`src/rtl/axi4l_pkg.sv`:
```
// Shared definitions for the AXI4-Lite master interface (axi4l_mif).
// Holds the AXI response codes and the one-hot state encodings of the
// write and read FSMs. Each state bit index is exported so that decode
// logic can test a single flop.
package axi4l_pkg;

  localparam logic [1:0] RESP_OKAY   = 2'b00;
  localparam logic [1:0] RESP_EXOKAY = 2'b01;
  localparam logic [1:0] RESP_SLVERR = 2'b10;
  localparam logic [1:0] RESP_DECERR = 2'b11;

  // Write FSM one-hot bit positions.
  localparam int unsigned WR_IDLE_I = 0;
  localparam int unsigned WR_ADDR_I = 1;
  localparam int unsigned WR_RESP_I = 2;
  localparam int unsigned WR_DONE_I = 3;

  // Read FSM one-hot bit positions.
  localparam int unsigned RD_IDLE_I = 0;
  localparam int unsigned RD_ADDR_I = 1;
  localparam int unsigned RD_DATA_I = 2;
  localparam int unsigned RD_DONE_I = 3;

  typedef enum logic [3:0] {
    WR_IDLE = 4'(1 << WR_IDLE_I),
    WR_ADDR = 4'(1 << WR_ADDR_I),
    WR_RESP = 4'(1 << WR_RESP_I),
    WR_DONE = 4'(1 << WR_DONE_I)
  } wr_state_e;

  typedef enum logic [3:0] {
    RD_IDLE = 4'(1 << RD_IDLE_I),
    RD_ADDR = 4'(1 << RD_ADDR_I),
    RD_DATA = 4'(1 << RD_DATA_I),
    RD_DONE = 4'(1 << RD_DONE_I)
  } rd_state_e;

endpackage

```
`src/rtl/axi4l_mif.sv`:
```
// AXI4-Lite master interface.
// This block converts single-beat local write and read requests into
// AXI4-Lite transactions and returns the responses to the local requester.
// The write path and the read path are independent FSMs, and they run
// concurrently. Each direction has at most one transaction outstanding.
//
// Ports:
//   sys__clk, sys__srstn       clock and synchronous active-low reset
//   req__w*/req__b*            local write request and write response
//   req__raddr/ar*/r*          local read request and read response
//   axi4l__m_aw*/w*/b*         AXI4-Lite write address, data and response channels
//   axi4l__m_ar*/r*            AXI4-Lite read address and data channels
//
// Every AXI valid and ready output is decoded from registered state and
// flags only. There is no combinational path from an AXI ready input to an
// AXI valid output. bready and rready are asserted only in RESP and DATA,
// so early responses from the slave are held off and never lost.
module axi4l_mif
  import axi4l_pkg::*;
#(
  parameter int unsigned axi4l__addr_width = 64,
  parameter int unsigned axi4l__data_width = 32,
  parameter logic [2:0]  axi4l__prot       = 3'b000
) (
  input  logic                            sys__clk,
  input  logic                            sys__srstn,
  // local write request / response
  input  logic [axi4l__addr_width-1:0]    req__waddr,
  input  logic [axi4l__data_width-1:0]    req__wdata,
  input  logic [axi4l__data_width/8-1:0]  req__wstrb,
  input  logic                            req__wvalid,
  output logic                            req__wready,
  output logic [1:0]                      req__bresp,
  output logic                            req__bvalid,
  input  logic                            req__bready,
  // local read request / response
  input  logic [axi4l__addr_width-1:0]    req__raddr,
  input  logic                            req__arvalid,
  output logic                            req__arready,
  output logic [axi4l__data_width-1:0]    req__rdata,
  output logic [1:0]                      req__rresp,
  output logic                            req__rvalid,
  input  logic                            req__rready,
  // AXI write channels
  output logic [axi4l__addr_width-1:0]    axi4l__m_awaddr,
  output logic [2:0]                      axi4l__m_awprot,
  output logic                            axi4l__m_awvalid,
  input  logic                            axi4l__m_awready,
  output logic [axi4l__data_width-1:0]    axi4l__m_wdata,
  output logic [axi4l__data_width/8-1:0]  axi4l__m_wstrb,
  output logic                            axi4l__m_wvalid,
  input  logic                            axi4l__m_wready,
  input  logic [1:0]                      axi4l__m_bresp,
  input  logic                            axi4l__m_bvalid,
  output logic                            axi4l__m_bready,
  // AXI read channels
  output logic [axi4l__addr_width-1:0]    axi4l__m_araddr,
  output logic [2:0]                      axi4l__m_arprot,
  output logic                            axi4l__m_arvalid,
  input  logic                            axi4l__m_arready,
  input  logic [axi4l__data_width-1:0]    axi4l__m_rdata,
  input  logic [1:0]                      axi4l__m_rresp,
  input  logic                            axi4l__m_rvalid,
  output logic                            axi4l__m_rready
);

  localparam int unsigned AW = axi4l__addr_width;
  localparam int unsigned DW = axi4l__data_width;
  localparam int unsigned SW = axi4l__data_width / 8;

  if (!(DW == 32 || DW == 64)) begin : g_dw_check
    $error("axi4l_mif: axi4l__data_width must be 32 or 64");
  end

  // Write path state
  wr_state_e         wr_state_q, wr_state_d;
  logic              aw_done_q, aw_done_d;
  logic              w_done_q, w_done_d;
  logic [AW-1:0]     waddr_q, waddr_d;
  logic [DW-1:0]     wdata_q, wdata_d;
  logic [SW-1:0]     wstrb_q, wstrb_d;
  logic [1:0]        bresp_q, bresp_d;
  logic              aw_hs, w_hs;

  // Read path state
  rd_state_e         rd_state_q, rd_state_d;
  logic [AW-1:0]     raddr_q, raddr_d;
  logic [DW-1:0]     rdata_q, rdata_d;
  logic [1:0]        rresp_q, rresp_d;

  // Write path: state register
  always_ff @(posedge sys__clk) begin
    if (!sys__srstn) begin
      wr_state_q <= WR_IDLE;
      aw_done_q  <= 1'b0;
      w_done_q   <= 1'b0;
      waddr_q    <= '0;
      wdata_q    <= '0;
      wstrb_q    <= '0;
      bresp_q    <= '0;
    end else begin
      wr_state_q <= wr_state_d;
      aw_done_q  <= aw_done_d;
      w_done_q   <= w_done_d;
      waddr_q    <= waddr_d;
      wdata_q    <= wdata_d;
      wstrb_q    <= wstrb_d;
      bresp_q    <= bresp_d;
    end
  end

  // Write path: next state and outputs
  always_comb begin
    wr_state_d       = wr_state_q;
    aw_done_d        = aw_done_q;
    w_done_d         = w_done_q;
    waddr_d          = waddr_q;
    wdata_d          = wdata_q;
    wstrb_d          = wstrb_q;
    bresp_d          = bresp_q;
    req__wready      = 1'b0;
    req__bvalid      = 1'b0;
    axi4l__m_awvalid = 1'b0;
    axi4l__m_wvalid  = 1'b0;
    axi4l__m_bready  = 1'b0;
    aw_hs            = 1'b0;
    w_hs             = 1'b0;
    case (wr_state_q)
      WR_IDLE: begin
        req__wready = 1'b1;
        if (req__wvalid) begin
          waddr_d    = req__waddr;
          wdata_d    = req__wdata;
          wstrb_d    = req__wstrb;
          aw_done_d  = 1'b0;
          w_done_d   = 1'b0;
          wr_state_d = WR_ADDR;
        end
      end
      WR_ADDR: begin
        // AW and W complete independently, in either order. Each done
        // flag drops its valid so that a channel already accepted is
        // never presented twice.
        axi4l__m_awvalid = !aw_done_q;
        axi4l__m_wvalid  = !w_done_q;
        aw_hs            = axi4l__m_awvalid && axi4l__m_awready;
        w_hs             = axi4l__m_wvalid && axi4l__m_wready;
        if (aw_hs) aw_done_d = 1'b1;
        if (w_hs)  w_done_d  = 1'b1;
        if ((aw_done_q || aw_hs) && (w_done_q || w_hs)) wr_state_d = WR_RESP;
      end
      WR_RESP: begin
        axi4l__m_bready = 1'b1;
        if (axi4l__m_bvalid) begin
          bresp_d    = axi4l__m_bresp;
          wr_state_d = WR_DONE;
        end
      end
      WR_DONE: begin
        req__bvalid = 1'b1;
        if (req__bready) wr_state_d = WR_IDLE;
      end
      default: wr_state_d = WR_IDLE;
    endcase
  end

  // Read path: state register
  always_ff @(posedge sys__clk) begin
    if (!sys__srstn) begin
      rd_state_q <= RD_IDLE;
      raddr_q    <= '0;
      rdata_q    <= '0;
      rresp_q    <= '0;
    end else begin
      rd_state_q <= rd_state_d;
      raddr_q    <= raddr_d;
      rdata_q    <= rdata_d;
      rresp_q    <= rresp_d;
    end
  end

  // Read path: next state and outputs
  always_comb begin
    rd_state_d       = rd_state_q;
    raddr_d          = raddr_q;
    rdata_d          = rdata_q;
    rresp_d          = rresp_q;
    req__arready     = 1'b0;
    req__rvalid      = 1'b0;
    axi4l__m_arvalid = 1'b0;
    axi4l__m_rready  = 1'b0;
    case (rd_state_q)
      RD_IDLE: begin
        req__arready = 1'b1;
        if (req__arvalid) begin
          raddr_d    = req__raddr;
          rd_state_d = RD_ADDR;
        end
      end
      RD_ADDR: begin
        axi4l__m_arvalid = 1'b1;
        if (axi4l__m_arready) rd_state_d = RD_DATA;
      end
      RD_DATA: begin
        axi4l__m_rready = 1'b1;
        if (axi4l__m_rvalid) begin
          rdata_d    = axi4l__m_rdata;
          rresp_d    = axi4l__m_rresp;
          rd_state_d = RD_DONE;
        end
      end
      RD_DONE: begin
        req__rvalid = 1'b1;
        if (req__rready) rd_state_d = RD_IDLE;
      end
      default: rd_state_d = RD_IDLE;
    endcase
  end

  // Payloads come straight from the capture registers, so they stay stable
  // while the matching valid is held.
  assign axi4l__m_awaddr = waddr_q;
  assign axi4l__m_wdata  = wdata_q;
  assign axi4l__m_wstrb  = wstrb_q;
  assign axi4l__m_awprot = axi4l__prot;
  assign axi4l__m_araddr = raddr_q;
  assign axi4l__m_arprot = axi4l__prot;
  assign req__bresp      = bresp_q;
  assign req__rdata      = rdata_q;
  assign req__rresp      = rresp_q;

endmodule

```
`config.mk`:
```
export PLATFORM = asap7
export DESIGN_NAME = axi4l_mif
export DESIGN_NICKNAME = d
export VERILOG_FILES = /design/src/rtl/axi4l_pkg.sv /design/src/rtl/axi4l_mif.sv
export SDC_FILE = /design/constraint.sdc
export NUM_CORES = 1
export LEC_CHECK = 0
export BUFFER_PORTS_ARGS = -buffer_cell BUFx2_ASAP7_75t_R
export CAP_MARGIN = 20
export CORE_MARGIN = 1
export CORE_UTILIZATION = 45
export CORNER = BC
export CTS_BUF_LIST = BUFx8_ASAP7_75t_R
export DETAILED_ROUTE_END_ITERATION = 8
export PLACE_DENSITY = 0.76
export SYNTH_ARGS = -nofsm -noshare
export SYNTH_HDL_FRONTEND = slang
export SYNTH_SLANG_ARGS = --single-unit
```
`constraint.sdc`:
```
# times in ps, capacitances in fF
create_clock -name sys__clk -period 400 [get_ports sys__clk]
set_input_delay 20 -clock sys__clk [delete_from_list [all_inputs] [get_ports sys__clk]]
set_output_delay 20 -clock sys__clk [all_outputs]
set_load 5 [all_outputs]
```
* Word-level counts from Yosys, hierarchy flattened *
Cells that the tools add are included.
W data, S select, Z words.

operators by class
  mux-type cells = 24
  reduce and logical (&&, ||, !) cells = 16
  equality and inequality tests = 18

operators with widths
  operator              number
  $mux W4               8
  $pmux W4 S4           2
  $ne A2 B2 Y1 const B  10
  $mux W1               12
  $eq A4 B1 Y1 const B  2
  $eq A4 B2 Y1 const B  2
  $eq A4 B3 Y1 const B  2
  $eq A4 B4 Y1 const B  2
  $reduce_and A2 Y1     4
  $reduce_and A4 Y1     2
  $reduce_and A3 Y1     2
  $pmux W1 S2           2
  $logic_and A1 B1 Y1   3
  $logic_not A1 Y1      2
  $logic_or A1 B1 Y1    2
  $reduce_bool A2 Y1    1

storage, ports and cells
  bits in registers = 210
  output and inout port bits = 215
  word-level logic and storage cells = 69
  input bits = 211

* Longest topological paths before layout *
Gate-level depths: netlist of run 1.

  word-level depth = 6
  gate-level depth with buffers = 7
  gate-level depth less buffers = 5

* Worst setup path before layout of run 1 *
Ideal clock, no wire load.

  path kind = flip-flop to flip-flop
  start = register rd_state_q[2]
  end = register rdata_q[24], in the netlist req__rdata[24]
  cell stages (with the launch flop) = 7
  path buffers = 2
  data required time = 384.8 ps
  arrival time = 157.3 ps
  library setup time = 15.2 ps
  path slack = 227.5 ps
  path through = DFFHQNx1 -> INVx1 -> AND4x1 -> BUFx3 -> BUFx4f -> AO21x1 -> OA211x2

between the ends
  word-level cells in the longest chain between the ends = 2

ends and longest elaborated chain
  item                                RTL line          source
  start: declaration                  axi4l_mif.sv:86   rd_state_e rd_state_q, rd_state_d;
  start signal: assignment            axi4l_mif.sv:175  rd_state_q <= rd_state_d;
  $eq A4 B3 Y1                        axi4l_mif.sv:192  case (rd_state_q)
  $reduce_and A2 Y1 (no source line)  n/a
  end signal: assignment              axi4l_mif.sv:177  rdata_q <= rdata_d;
  end: declaration                    axi4l_mif.sv:88   logic [DW-1:0] rdata_q, rdata_d;

Every way passes these cells.
A chain may end at the register's enable or synchronous reset.

* Worst setup path in the final report of run 1 *
  start = register rd_state_q[0]
  end = output port req__arready

between the ends
  word-level cells in the longest chain between the ends = 2

ends and longest elaborated chain
  item              RTL line          source
  $eq A4 B1 Y1      axi4l_mif.sv:192
  $mux W1           axi4l_mif.sv:192
  end: declaration  axi4l_mif.sv:39   output logic req__arready,

Every way passes these cells.

==> results.toml, run 1 <==
[outcome]
status = "finished, final reports clean"

[clock_network]
ctsRootBufferMaster = "BUFx8"
clock_latency_ps = 61
tritoncts = "done"
cts_resized = 0
cts.sinks = 210
clk_path_buf_depth = 3
clkSlewWorstSetupHoldPaths_ps = 13
numCtsBuffers = 25
htree_levels = 1

[finish]
layout-drive-gt1-share_pct = 62.5
nFillCells = 1139
register_area_um2 = 61.2
multi_input_area_um2 = 45.9
insertedDiodeCount = 0
layout.nets = 1998
syn_to_final_growth_pct = 51.6

[route]
m3_length_mm = 1.99
viasPerCell = 6.79
dr.pass1.iters = 4
ant_nets = 0
drc_errors = 0
wl_mm = 4.14
wire_per_inst_um = 2.16
m2Wirelength_mm = 1.26
m4_length_um = 632
drt-initial-drc-count = 400
vias = 13000

[timing]
finalCritPeriodShare_pct = 72.6
fin_tns_setup_ps = 0
final.min_clock_period_ps = 290
slew_violations = 0
setup_viol = 0
max_freq_mhz = 3440
hold_viol = 0
rsz0062_at_grt = "no"
maxSlewHeadroom_pct = 43.0
tightestPinTransition_ps = 182
fin_skew_ps = 4.18

[synth]
yosys_warnings = 1
syn_area_per_cell_um2 = 0.129
synth.distinct_cells = 28
syn_inst = 972
synth_seq_cells = 210
synthesis.area_um2 = 125
ys_seq_area_share_pct = 48.8

[pwr]
p_total_uw = 2980
ir_drop_mv = 7.98
leakage_uw = 0.115
pwr_density_cell_mw_per_mm2 = 15600

[hold_path]
hold_start = "req__waddr[49]"
holdPathEnd = "axi4l__m_awaddr[49]"
hold_path_depth = 4
min_path_type = "in2reg"

[worst_setup_path]
worstPathRequired_ps = 380
rr_worst_depth = 5
reg2reg_setup_slack_ps = 172
crit-reg2reg-launch = "rd_state_q[0]"
path_class = "reg2out"
critPathLaunchType = "flip-flop"
crit_path_end_kind = "output port"
cp_max_fo = 67
r2r_end = "axi4l__m_araddr[42]"
cp.arrival_ps = 270

[floorplanning]
die_w_um = 18.7
design.core.area_um2 = 274
initial_core_util_pct = 45.8
die_y_um = 18.7
fp-row-count = 61
die_area_um2 = 350
io_pins = 426

[grt]
grt_pass1_wl_mm = 5.73
grt_max_degree = 105
grt_overflow = 0
grt_pass1_vias = 11400
grt_usage_pct = 12.5

[placement]
gp_congestion = 0.590
io_buffer_count = 419
hpwlAfterDp_mm = 2.40

[job]
drv_cap = 0
[worst max-delay path: stages (launching register included)]
cell	delay, ps
DFFHQNx1	48
INVx2	12
AND4x2	28
BUFx3	42
BUFx2	38
[power by group]
| part | total [uW] | leakage (uW) | switching, uW | internal, uW |
|---|---|---|---|---|
| Combinational | 1300 | 0.0763 | 706 | 596 |
| Sequential | 1090 | 0.0340 | 49.5 | 1040 |
| Clock | 582 | 0.00422 | 282 | 300 |
[flip-flops by register name, summed over array words and instances, names as in the netlist]
| register | count |
|---|---|
| axi4l__m_araddr | 64 |
| axi4l__m_awaddr | 64 |
| axi4l__m_wdata | 32 |
| req__rdata | 32 |
| axi4l__m_wstrb | 4 |
| rd_state_q | 4 |
| wr_state_q | 4 |
| req__bresp | 2 |
| req__rresp | 2 |
| aw_done_q | 1 |
| w_done_q | 1 |
[metrics by stage]
| step | instance area, um2 | util (%) | hold WS [ps] | setup slack (ps) | instances |
|---|---|---|---|---|---|
| floorplan | 126 | - | 29.6 | 228 | 977 |
| global placement | 152 | 55.5 | 42.4 | 177 | 1433 |
| detailed placement | 152 | 55.7 | 42.5 | 176 | 1434 |
| CTS | 179 | 65.4 | -22.4 | 128 | 1768 |
| global route | 190 | 69.5 | -0.436 | 114 | 1920 |
| finish | 190 | 69.5 | 1.85 | 110 | 1920 |
[synth_stat cells]
cell type  instances  area [um2]
INVx1            214        9.36
DFFHQNx1         210        61.2
AO21x1           205        17.9
OA211x2          200        23.3
BUFx2             64        4.67
BUFx6f            17        2.48
BUFx3             12        1.05
AND4x1             9       0.919
AND2x2             8       0.700
NAND2x1            6       0.525
OR3x1              5       0.437
AO221x1            2       0.292
AO22x1             2       0.262
BUFx12f            2       0.525
INVx2              2       0.117
NOR3x1             2       0.321
AND4x2             1       0.117
AND5x1             1       0.117
AO21x2             1       0.102
AOI21x1            1       0.117
AOI22x1            1       0.146
BUFx4f             1       0.117
NAND2x2            1       0.146
NOR2x1             1      0.0875
OA21x2             1       0.102
OAI22x1            1       0.146
OR4x1              1       0.102
TIELOx1            1      0.0437
[area by class of cell]
cell class | count | share of cell area, %
repair buffers | 879 | 34.0
flip-flops and latches | 210 | 32.2
multi-input cells | 449 | 24.1
inverters | 216 | 4.98
clock buffers | 26 | 2.39
well taps | 122 | 1.87
clock inverters | 12 | 0.307
tie cells | 6 | 0.138
[cell usage in the layout, fill, tap and decap left out]
| master | synthesis | layout |
|---|---|---|
| AND2x2 | 8 | 8 |
| AND4x1 | 9 | 8 |
| AND4x2 | 1 | 2 |
| AND5x1 | 1 | 1 |
| AO21x1 | 205 | 205 |
| AO21x2 | 1 | 1 |
| AO221x1 | 2 | 2 |
| AO22x1 | 2 | 2 |
| AOI21x1 | 1 | 1 |
| AOI22x1 | 1 | 1 |
| BUFx16f | 0 | 1 |
| BUFx2 | 64 | 866 |
| BUFx3 | 12 | 9 |
| BUFx6f | 17 | 3 |
| BUFx8 | 0 | 26 |
| DFFHQNx1 | 210 | 210 |
| INVx1 | 214 | 223 |
| INVx2 | 2 | 4 |
| INVx3 | 0 | 1 |
| NAND2x1 | 6 | 6 |
| NAND2x2 | 1 | 1 |
| NOR2x1 | 1 | 1 |
| NOR3x1 | 2 | 2 |
| OA211x2 | 200 | 200 |
| OA21x2 | 1 | 1 |
| OAI22x1 | 1 | 1 |
| OR3x1 | 5 | 5 |
| OR4x1 | 1 | 1 |
| TIELOx1 | 1 | 6 |
[worst max-delay path by stage]
stage	from	endpoint	slack [ps]
3_3_place_gp	req__wvalid	aw_done_q	177
6_report	rd_state_q[0]	req__arready	110
5_1_grt	rd_state_q[0]	req__arready	114
3_5_place_dp	req__wvalid	aw_done_q	176
2_1_floorplan	rd_state_q[2]	req__rdata[24]	228
4_1_cts	rd_state_q[0]	req__arready	128
[layer usage]
layer,global-route usage [%],part of all wire [%],up-vias
M1,-,-,4890
M3,24.5,48,1197
M4,5.47,15,313
M5,5.24,6.2,0
M6,0,0,0
M2,26.6,30,6639
M7,0,0,-
[cells by family (layout without fill, tap and decap cells)]
logic type      Yosys count  count (layout)  synth area share (%)
compound gates          414             414                  33.8
buf+inv                 312            1133                  14.6
flops                   210             210                  48.8
other cells               1               6                0.0349
simple gates             35              35                  2.77
[what timing repair did]
action / CTS / global route
setup buffers: 0 / 0
endpoints found under the hold margin: 206 / 80
hold buffers: 296 / 152
Power figures use the tool's default switching activity.
==> inputs of run 2 (changes only) <==
- ABC_AREA: unset -> 1
- PLACE_DENSITY: 0.76 -> 0.78
- clock period: 400 -> 259 ps (I/O delays scaled with it)
==> results.toml, run 2 <==
[synth]
synthSimpleGateAreaFrac_pct = 4.51
yosys_most_used_dff = "DFFHQNx1"
synthAdderAreaFrac_pct = 0
netlist.area_leader.share_pct = 45.9
post-synth-top-count-cell = "INVx1"
synth-xor-area-share_pct = 0
ys_top_cells_by_count = "INVx1, DFFHQNx1, AOI21x1"
yosysTopAreaCell = "DFFHQNx1"
synth_comb_area_leader = "compound AO/OA/AOI/OAI gates"
synthesis.area_um2 = 133
yosys-top-cells-area = "DFFHQNx1, AOI21x1, OAI21x1"
ys_seq_area_share_pct = 45.9
async_reset_ff_share_pct = 0
yosys_warnings = 1
synth_seq_cells = 210
synth-compound-area-share_pct = 34.8
synth.distinct_cells = 26
syn_area_per_cell_um2 = 0.138
syn_inst = 964

[floorplanning]
fp-row-count = 63
initial_core_util_pct = 45.7
design.core.area_um2 = 292
die_y_um = 19.2
die_w_um = 19.2
io_pins = 426
die_area_um2 = 369

[grt]
grt_pass1_vias = 11100
grt_max_degree = 48
grt_usage_pct = 11.3
grt_pass1_wl_mm = 5.43
grt_overflow = 0

[finish]
register_area_um2 = 61.2
layout.nets = 2244
layout-drive-gt1-share_pct = 61.3
nFillCells = 1014
insertedDiodeCount = 0
multi_input_area_um2 = 52.5
layout_common_cells = "BUFx2, INVx1, DFFHQNx1"
syn_to_final_growth_pct = 61.8
mostFrequentLayoutCell = "BUFx2"

[pwr]
power_frac_seq_pct = 40.0
swShare_pct = 31.9
pwr_density_cell_mw_per_mm2 = 17500
clkPwrFrac_pct = 28.4
combPwrFrac_pct = 31.6
ir_drop_mv = 7.61
leakage_uw = 0.123
switchingPower_uw = 1200
internal_power_uw = 2570

[timing]
fin_ws_ps = 21.8
timing.hold.ws_ps = -31.1
finalCritPeriodShare_pct = 91.6
fin_tns_setup_ps = 0
rsz0062_at_grt = "no"
maxSlewHeadroom_pct = 38.8
hold_viol = 14
final.min_clock_period_ps = 237
tightestPinTransition_ps = 196
max_freq_mhz = 4220
slew_violations = 0
setup_viol = 0
fin_skew_ps = 4.39

[placement]
place_ws_ps = 52.0
hpwlAfterDp_mm = 2.32
gp_congestion = 0.581
io_buffer_count = 419

[worst_setup_path]
cp_top_family = "buffers and inverters"
path_class = "reg2reg"
cp_max_fo = 30
critical_path.max_stage_delay_ps = 49
crit_top_cell = "BUFx2"
crit_path_end_kind = "flip-flop"
crit_path_top_delay_cell = "DFFHQNx1"
critPathLaunchType = "flip-flop"
cp.buffers_inverters = 4
cp.arrival_ps = 291
cp_cell_sequence = "NAND2x2 -> NOR2x2 -> AND2x4 -> INVx4 -> BUFx6f -> OAI21x1 -> BUFx2 -> AOI21x1 -> BUFx2"
worstPathRequired_ps = 313

[clock_network]
htree_levels = 1
clk_path_buf_depth = 3
clkSlewWorstSetupHoldPaths_ps = 12
clock_latency_ps = 62
ctsRootBufferMaster = "BUFx8"
numCtsBuffers = 24
cts.sinks = 210
tritoncts = "done"
cts_resized = 0

[route]
wire_per_inst_um = 2.05
wl_mm = 4.45
m3_length_mm = 2.31
m2Wirelength_mm = 1.29
ant_nets = 0
drt-initial-drc-count = 217
dr.pass1.iters = 4
drc_errors = 0
vias = 13300
m4_length_um = 575
viasPerCell = 6.10

[outcome]
status = "finished with violations"
violations = "negative hold slack"

[job]
drv_cap = 0

[hold_path]
min_path_type = "in2reg"
==> run 2: power groups by stage <==
stage,clock (uW),combinational (uW),sequential (uW)
3_5_place_dp,0,871,1540
5_1_grt,1110,1230,1510
6_report,1070,1190,1510
3_3_place_gp,0,866,1540
2_1_floorplan,0,686,1530
4_1_cts,1060,1010,1500
==> run 2: cell families after synthesis <==
group | after synthesis
AO/OA/AOI/OAI | 410
buffers and inverters | 289
flip-flops | 210
AND/OR/NAND/NOR | 54
other | 1
==> run 2: layout make-up <==
class                   instances  area share [%]
well taps                     126            1.70
flip-flops and latches        210            28.4
repair buffers               1110            38.0
inverters                     217            4.47
tie cells                       6           0.122
multi-input cells             464            24.3
clock inverters                 8           0.176
clock buffers                  35            2.84
==> run 2: path summary, 6_finish.rpt <==
path | start | to | slack, ps | depth (start not counted)
min reg2reg | axi4l__m_awaddr[29] | axi4l__m_awaddr[29] | 36 | 1
min | req__raddr[50] | axi4l__m_araddr[50] | -31 | 3
max | wr_state_q[3] | axi4l__m_awaddr[40] | 22 | 9
max reg2reg | wr_state_q[3] | axi4l__m_awaddr[40] | 22 | 9
==> run 2: metrics by stage <==
step / cell area [um2] / hold slack [ps] / total power, uW / instances / util, %
2_1_floorplan: 134 / 15.4 / 2210 / 969 / -
3_3_place_gp: 161 / 29.2 / 2400 / 1465 / 55.0
3_5_place_dp: 161 / 29.5 / 2410 / 1465 / 55.0
4_1_cts: 189 / -36.3 / 3580 / 1813 / 64.9
5_1_grt: 216 / -33.2 / 3850 / 2176 / 73.9
6_report: 216 / -31.1 / 3770 / 2176 / 73.9
==> run 2: what timing repair did <==
item                                   CTS  global route
endpoints found under the hold margin  210           142
hold buffers                           305           363
setup buffers                            0             0
==> run 2: routing by layer <==
metal | vias to the layer above | part of all wire, % | track usage, %
M1 | 5170 | - | -
M2 | 6776 | 29 | 21.3
M3 | 1039 | 52 | 22.9
M7 | - | 0 | 0
M5 | 2 | 6.0 | 4.41
M4 | 283 | 13 | 6.72
M6 | 0 | 0 | 0
==> run 2: worst reg2reg max path: stages (launching register included) <==
cell	delay, ps
DFFHQNx1	49
NAND2x2	20
NOR2x2	13
AND2x4	18
INVx4	15
BUFx6f	57
OAI21x1	17
BUFx2	18
AOI21x1	8
BUFx2	15
